===== config.mk =====
export PLATFORM = ihp-sg13g2
export DESIGN_NAME = instr_fetch_unit
export DESIGN_NICKNAME = d
export VERILOG_FILES = /design/src/rtl/instr_fetch_unit.sv
export SDC_FILE = /design/constraint.sdc
export NUM_CORES = 2
export LEC_CHECK = 0
export BUFFER_PORTS_ARGS = -buffer_cell sg13g2_buf_4
export CORE_MARGIN = 20
export CORE_UTILIZATION = 45
export DETAILED_ROUTE_END_ITERATION = 16
export GPL_TIMING_DRIVEN = 0
export PLACE_DENSITY = 0.59
export RECOVER_POWER = 25
export SYNTH_ARGS = -nofsm -noshare
export SYNTH_HDL_FRONTEND = slang
export SYNTH_SLANG_ARGS = --single-unit

===== constraint.sdc =====
create_clock -name clk -period 1.85 [get_ports clk]
set_clock_uncertainty 0.1 [all_clocks]
set_input_delay 0 -clock clk [delete_from_list [all_inputs] [get_ports clk]]
set_output_delay 0 -clock clk [all_outputs]
set_load 0.005 [all_outputs]

===== src/rtl/instr_fetch_unit.sv =====
// Instruction fetch stage: loadable word memory, byte-addressed PC, one
// in-flight synchronous read and a 2-entry output FIFO driving an
// AXI-stream style valid/ready interface toward decode.
module instr_fetch_unit #(
  parameter int                        ADDR_WIDTH = 16,
  parameter int                        DATA_WIDTH = 32,
  parameter int                        MEM_DEPTH  = 64,
  parameter logic [ADDR_WIDTH-1:0]     RESET_PC   = '0,
  localparam int                       IDX_W      = (MEM_DEPTH > 1) ? $clog2(MEM_DEPTH) : 1
) (
  input  logic                  clk,
  input  logic                  rst,
  input  logic                  wr_en,
  input  logic [IDX_W-1:0]      wr_addr,
  input  logic [DATA_WIDTH-1:0] wr_data,
  input  logic                  jmp_enable,
  input  logic [ADDR_WIDTH-1:0] jmp,
  output logic                  m_tvalid,
  input  logic                  m_tready,
  output logic [DATA_WIDTH-1:0] m_tdata,
  output logic [ADDR_WIDTH-1:0] m_tpc,
  output logic [16:0]           ctrl_data_o,
  output logic [ADDR_WIDTH-1:0] pc_o,
  output logic                  halted_o
);

  // Program end as a byte address; one bit wider so MEM_DEPTH*4 == 2^ADDR_WIDTH fits.
  localparam logic [ADDR_WIDTH:0] PROG_END = (ADDR_WIDTH+1)'(MEM_DEPTH * 4);

  // The PC adder never wraps only if the whole program fits the address space;
  // the control-field extraction needs at least a 32-bit word.
  if (MEM_DEPTH * 4 > 2 ** ADDR_WIDTH) begin : g_bad_depth
    $error("instr_fetch_unit: MEM_DEPTH*4 must not exceed 2^ADDR_WIDTH");
  end
  if (DATA_WIDTH < 32) begin : g_bad_width
    $error("instr_fetch_unit: DATA_WIDTH must be at least 32");
  end

  logic [DATA_WIDTH-1:0] mem [MEM_DEPTH];
  logic [DATA_WIDTH-1:0] rd_data;

  logic [ADDR_WIDTH-1:0] pc;
  logic [ADDR_WIDTH-1:0] inflight_pc;
  logic                  inflight;

  logic [DATA_WIDTH-1:0] fifo_data [2];
  logic [ADDR_WIDTH-1:0] fifo_pc   [2];
  logic [1:0]            count;

  logic       pc_end;
  logic       pop;
  logic       push;
  logic       issue;
  logic [2:0] occ;
  logic [IDX_W-1:0] rd_idx;

  assign pc_end = ({1'b0, pc} >= PROG_END);
  assign pop    = m_tvalid & m_tready;
  // Occupancy after this cycle's pop; pop implies count >= 1, so no underflow.
  assign occ    = {1'b0, count} + {2'b00, inflight} - {2'b00, pop};
  assign issue  = !rst && !jmp_enable && !pc_end && (occ < 3'd2);
  // The read issued last cycle always completes now; a redirect drops it.
  assign push   = inflight && !jmp_enable;
  assign rd_idx = pc[IDX_W+1:2];

  // Memory: independent write port, read-first synchronous read, no reset.
  always_ff @(posedge clk) begin
    if (wr_en) mem[wr_addr] <= wr_data;
    if (issue) rd_data <= mem[rd_idx];
  end

  // PC and in-flight slot: redirect overrides issue, reset overrides both.
  always_ff @(posedge clk) begin
    if (rst) begin
      pc          <= RESET_PC;
      inflight    <= 1'b0;
      inflight_pc <= '0;
    end else if (jmp_enable) begin
      // Masking keeps every jmp bit in use while forcing word alignment.
      pc       <= jmp & ~ADDR_WIDTH'(3);
      inflight <= 1'b0;
    end else begin
      inflight <= issue;
      if (issue) begin
        pc          <= pc + ADDR_WIDTH'(4);
        inflight_pc <= pc;
      end
    end
  end

  // Output FIFO: entry 0 is the head; a redirect empties it (the head may
  // still have transferred that cycle, which needs no extra handling).
  always_ff @(posedge clk) begin
    if (rst) begin
      count        <= '0;
      fifo_data[0] <= '0;
      fifo_data[1] <= '0;
      fifo_pc[0]   <= '0;
      fifo_pc[1]   <= '0;
    end else if (jmp_enable) begin
      count <= '0;
    end else begin
      case ({push, pop})
        2'b10: begin
          if (count == 2'd0) begin
            fifo_data[0] <= rd_data;
            fifo_pc[0]   <= inflight_pc;
          end else begin
            fifo_data[1] <= rd_data;
            fifo_pc[1]   <= inflight_pc;
          end
          count <= count + 2'd1;
        end
        2'b01: begin
          fifo_data[0] <= fifo_data[1];
          fifo_pc[0]   <= fifo_pc[1];
          count        <= count - 2'd1;
        end
        2'b11: begin
          if (count == 2'd1) begin
            fifo_data[0] <= rd_data;
            fifo_pc[0]   <= inflight_pc;
          end else begin
            fifo_data[0] <= fifo_data[1];
            fifo_pc[0]   <= fifo_pc[1];
            fifo_data[1] <= rd_data;
            fifo_pc[1]   <= inflight_pc;
          end
        end
        default: ;
      endcase
    end
  end

  assign m_tvalid    = (count != 2'd0);
  assign m_tdata     = fifo_data[0];
  assign m_tpc       = fifo_pc[0];
  assign ctrl_data_o = {fifo_data[0][31:25], fifo_data[0][14:12], fifo_data[0][6:0]};
  assign pc_o        = pc;
  assign halted_o    = pc_end && (count == 2'd0) && !inflight;

endmodule


---- Word level (Yosys, flattened, before mapping) ----
Memory sizes are Yosys's and may differ from the RTL's. A register that Yosys moved wholly into a read port is not among the register bits.
Index checks and enable logic that the tools add are counted.
operators by class
  order comparisons ....................... 2
  $add $sub $neg .......................... 5
  bitwise gates (word level) .............. 14
  equal/unequal tests ..................... 4
  multiplexer cells ....................... 43
  reduce and logical (&&, ||, !) cells .... 16
operators by type and width
  operator                 count
  $mux W32                 6
  $mux W16                 8
  $mux W1                  28
  $add A16 B3 Y16 const B  1
  $ge A16 B9 Y1 const B    1
  $or A1 B1 Y1             12
  $logic_and A1 B1 Y1      6
  $reduce_bool A2 Y1       3
  $eq A2 B1 Y1 const B     2
  $eq A2 B2 Y1 const B     2
  $logic_not A1 Y1         4
  $pmux W2 S2              1
  $add A2 B1 Y3            1
  $lt A3 B2 Y1 const B     1
  $sub A3 B1 Y3            1
  $add A2 B1 Y2 const B    1
  $logic_not A2 Y1         1
  $reduce_and A2 Y1        1
  $reduce_or A2 Y1         1
  $sub A2 B1 Y2 const B    1
  $and A1 B1 Y1            1
  $not A1 Y1               1
storage, ports and cells
  memories ................................ 3
  output and inout port bits .............. 83
  flip-flop bits (word level) ............. 35
  memory bits (writable) .................. 2144
  logic and storage cells ................. 92
  input port bits ......................... 59
memory list
  memory     depth  width  read ports  clocked after Yosys merged registers in  wr ports  RTL line  source
  mem        64     32     1           1                                        1         39        logic [DATA_WIDTH-1:0] mem [MEM_DEPTH];
  fifo_data  2      32     2           0                                        2         46        logic [DATA_WIDTH-1:0] fifo_data [2];
  fifo_pc    2      16     2           0                                        2         47        logic [ADDR_WIDTH-1:0] fifo_pc [2];

---- Logic depth before layout (Yosys ltp) ----
  depth in word-level cells ............... 11
  mapped depth ............................ 10
  gate-level depth less buffers ........... 7

---- Worst setup path after synthesis ----
OpenSTA, ideal clock, no wires.
  path kind ............................... register to register
  start point ............................. reg pc[2] (netlist: pc_o[2])
  end point ............................... reg rd_data[31], read port of mem
  data arrival time ....................... 1.184 ns
  buffers on the path ..................... 3
  period minus slack after synthesis ...... 1.407 ns
  cell stages (with the launch flop) ...... 9
  slack ................................... 0.443 ns
  setup time .............................. 0.122 ns
  cells stage by stage .................... dfrbpq_1 -> buf_8 -> buf_8 -> buf_4 -> mux2_1 -> mux4_1 -> mux4_1 -> a22oi_1 -> o21ai_1
between the ends
  longest elaborated chain between the ends .. 4
ends and longest elaborated chain
  item                               RTL line  source
  start: declaration                 42        logic [ADDR_WIDTH-1:0] pc;
  start signal: assignment           80        pc <= jmp & ~ADDR_WIDTH'(3);
  start signal: assignment           85        pc <= pc + ADDR_WIDTH'(4);
  $ge A16 B9 Y1                      57        assign pc_end = ({1'b0, pc} >= PROG_END);
  $logic_not A1 Y1                   61        assign issue = !rst && !jmp_enable && !pc_end && (occ < 3'd2);
  $logic_and A1 B1 Y1 (2 in series)  61
  end: declaration                   40        logic [DATA_WIDTH-1:0] rd_data;
Parallel ways exist; a longest one is shown, timed or not.
A chain may end at the register's enable or synchronous reset.

---- Worst setup path after layout ----
  start point ............................. in wr_addr[4]
  end point ............................... mem mem[57][15]
RTL lines
  item                RTL line  source
  start: declaration  14        input logic [IDX_W-1:0] wr_addr,
  end: declaration    39
Straight into the memory's write port.

==> impl_metrics.csv <==
group,metric,value,unit
floorplanning,fp.dieArea,472000,um^2
detailed_routing,postRouteAntennaNets,0,
run_status,outcome,"finished with violations",
place,pre_cts_slack,-3.24,ns
critical_path,worstPathArrival,2.67,ns
finish,layout-drive-gt1-share,10.8,%
clock_tree,clockBufferDepth,4,
power,cellLeakagePower,13100,nW
logic_synthesis,yosysWarningCount,1,
global_routing,track_usage,17.4,%
critical_path,crit_type,"input port to flip-flop",
critical_path,slowest_stage,"buf_1",
clock_tree,numCtsBuffers,357,
critical_path,end_kind,"flip-flop",
logic_synthesis,synth-main-ff-cell,"dfrbpq_1",
clock_tree,clock_latency,0.48,ns
floorplanning,initial_core_util,45.3,%
detailed_routing,drtIter0Drc,6437,
detailed_routing,drt-metal2-wl,281000,um
timing,slew_headroom,73.5,%
critical_path,cp_cell_sequence,"dlygate4sd3_1 -> buf_1 -> nand3_1 -> dlygate4sd3_1 -> buf_1 -> nor2_1 -> buf_1 -> buf_1 -> buf_1 -> mux2_1",
logic_synthesis,netlist_top_cells_area,"dfrbpq_1 57%, mux2_1 20%, mux4_1 10%",
floorplanning,die_w,687,um
finish,fin_util,57.4,%
finish,nets,10600,
logic_synthesis,syn_area_per_cell,27.3,um^2
hold_path,hold_class,"input port to flip-flop",
critical_path,cp_common_cell,"buf_1",
logic_synthesis,synth-seq-cells,2203,
clock_tree,clock_sinks,2203,
finish,final_area,238000,um^2
critical_path,crit_fanout,8,
timing,fin_tns_setup,-481.96,ns
run,cap_violations,0,
finish,syn2layout_area_growth,26.6,%
critical_path,cp.required,2.10,ns
floorplanning,core-area,415000,um^2
place,hpwl,520000,um
logic_synthesis,synth_seq_area_share,57.3,%
logic_synthesis,ys_types,38,
power,power_density,572,nW/um^2
critical_path,critPathBufInv,7,
detailed_routing,wl_metal4,47600,um
critical_path,slowest_delay,0.46,ns
power,irDropWorstVdd,0.0130,V
logic_synthesis,syn_area,188000,um^2
timing,worst_slew_pin_slew,0.663,ns
timing,min_period,2.42,ns
logic_synthesis,yosysMostFrequentCell,"dfrbpq_1",
detailed_routing,vias,71200,
critical_path,r2r_slack,-0.50,ns
timing,setup_violations,1600,
detailed_routing,vias_per_cell,6.71,
clock_tree,h-tree-depth,6,
timing,drv_fanout,5,
timing,clock.fmax,413,MHz
detailed_routing,post_drt_wl_per_cell,61.8,um
global_routing,antenna_found_initial,19,
run_status,violations,"fanout limit, setup timing",
critical_path,critPathLaunchType,"input port",
global_routing,grt-ovfl-total,0,
place,io_buffers,94,
floorplanning,die_height,687,um
logic_synthesis,synth_top_area_cell,"dfrbpq_1",
floorplanning,top_level_ports,142,
timing,fin_ws,-0.572,ns
critical_path,cp.depth,10,
hold_path,hold_depth,4,
timing,grt_setup_unrepaired,"yes",
global_routing,grt_pass1_vias,70800,
clock_tree,cts_tree,"done",
detailed_routing,metal3_length,319000,um
clock_tree,clkTransAtPathRegs,0.02,ns
floorplanning,tapCellCount,0,
timing,drv_slew,0,
detailed_routing,routed_wl,656000,um
timing,fin_crit_sh,131,%
detailed_routing,drtPass1Iterations,5,
timing,hold_viol,0,
logic_synthesis,synthDominantCellAreaShare,57.3,%
logic_synthesis,synth_common_cells,"2203 x dfrbpq_1, 2088 x mux2_1, 500 x mux4_1, 343 x buf_1, 263 x buf_8",
power,power,136,mW
logic_synthesis,syn_inst,6902,
global_routing,grt_pass1_wl,834000,um
clock_tree,root_buffer,"buf_16",
place,place_area,210000,um^2
global_routing,grt_start_max_net_pins,17,
floorplanning,row_count,170,
critical_path,cp_top_family,"buffers and inverters",
detailed_routing,drcViolationCount,0,
place,place.gp.congestion,0.539,
critical_path,rr_worst_depth,13,
[final cells by class]
| type | instances | area [um^2] |
|---|---|---|
| fill | 20000 | 177000 |
| sequential | 2203 | 108000 |
| multi-input combinational | 3763 | 68000 |
| clock buffer | 402 | 18200 |
| tie | 2207 | 16000 |
| timing repair buffer | 1094 | 15900 |
| buffer | 870 | 11700 |
| inverter | 57 | 332 |
| antenna | 14 | 76.2 |
[power breakdown]
group	switching, mW	internal (mW)	total, mW
Clock	16.1	31.6	47.7
Combinational	6.36	7.17	13.5
Sequential	2.50	72.6	75.1
[cells by family after synthesis]
kind of cell / Yosys count / share of synthesized area, %
multiplexers: 2588 / 30.3
flip-flops: 2203 / 57.3
buffers and inverters: 934 / 6.64
AND/OR/NAND/NOR: 644 / 2.93
AO/OA/AOI/OAI: 530 / 2.82
other: 2 / 0.00771
XOR/XNOR: 1 / 0.00771
[per-layer routing]
layer / track usage, % / vias up / part of all wire, %
Metal5: 0.569 / - / 1.2
Metal1: - / 32600 / -
Metal4: 2.49 / 283 / 7.3
Metal3: 31.0 / 3208 / 49
Metal2: 35.9 / 35100 / 43
[cell usage in the layout, fill, tap and decap left out, types with 26 or more instances in the layout]
master,n
a21oi_1,54
a22oi_1,208
and2_1,26
buf_1,1129
buf_16,594
buf_2,140
buf_4,129
buf_8,211
dfrbpq_1,2200
dlygate4sd2_1,63
dlygate4sd3_1,100
inv_1,51
mux2_1,2087
mux4_1,500
nand2_1,145
nand2b_1,177
nand3_1,57
nor2_1,97
nor2b_1,31
o21ai_1,230
tiehi,2203
[through the flow]
step / std cells / hold slack [ns]
floorplan: 9107 / 0.00576
global placement: 9201 / 0.0804
detailed placement: 9860 / 0.0816
CTS: 10500 / 0.0170
global route: 10600 / 0.0478
finish: 10600 / 0.164
[final timing paths]
check,start,endpoint
hold reg to reg,fifo_data[0][9],fifo_data[0][9]
setup reg to reg,pc_o[4],rd_data[10]
hold / removal,wr_data[10],mem[56][10]
setup / recovery,wr_addr[4],mem[57][15]
[state kept, by name (all words and copies together), names as in the netlist]
signal       cells
fifo_pc         28
count            2
inflight_pc     14
inflight         1
pc_o            14
mem           2048
rd_data         32
fifo_data       64
[worst reg2reg max path: cells and delay by family, from the launching register on]
family / cells / stage delay [ns]
multiplexers: 1 / 0.19
buffers and inverters: 8 / 0.78
AND/OR/NAND/NOR: 2 / 0.29
AO/OA/AOI/OAI: 2 / 0.62
flip-flops: 1 / 0.22
[what timing repair did]
action                     in CTS  in global routing
resized for setup             873                124
hold endpoints to repair      702                  0
setup buffers                 155                 94
setup endpoints to repair      52                174
cloned                          0                  0
pin swaps                      85                 50
hold buffers                  100                  0
No activity file was read; power rests on OpenSTA's default activity.
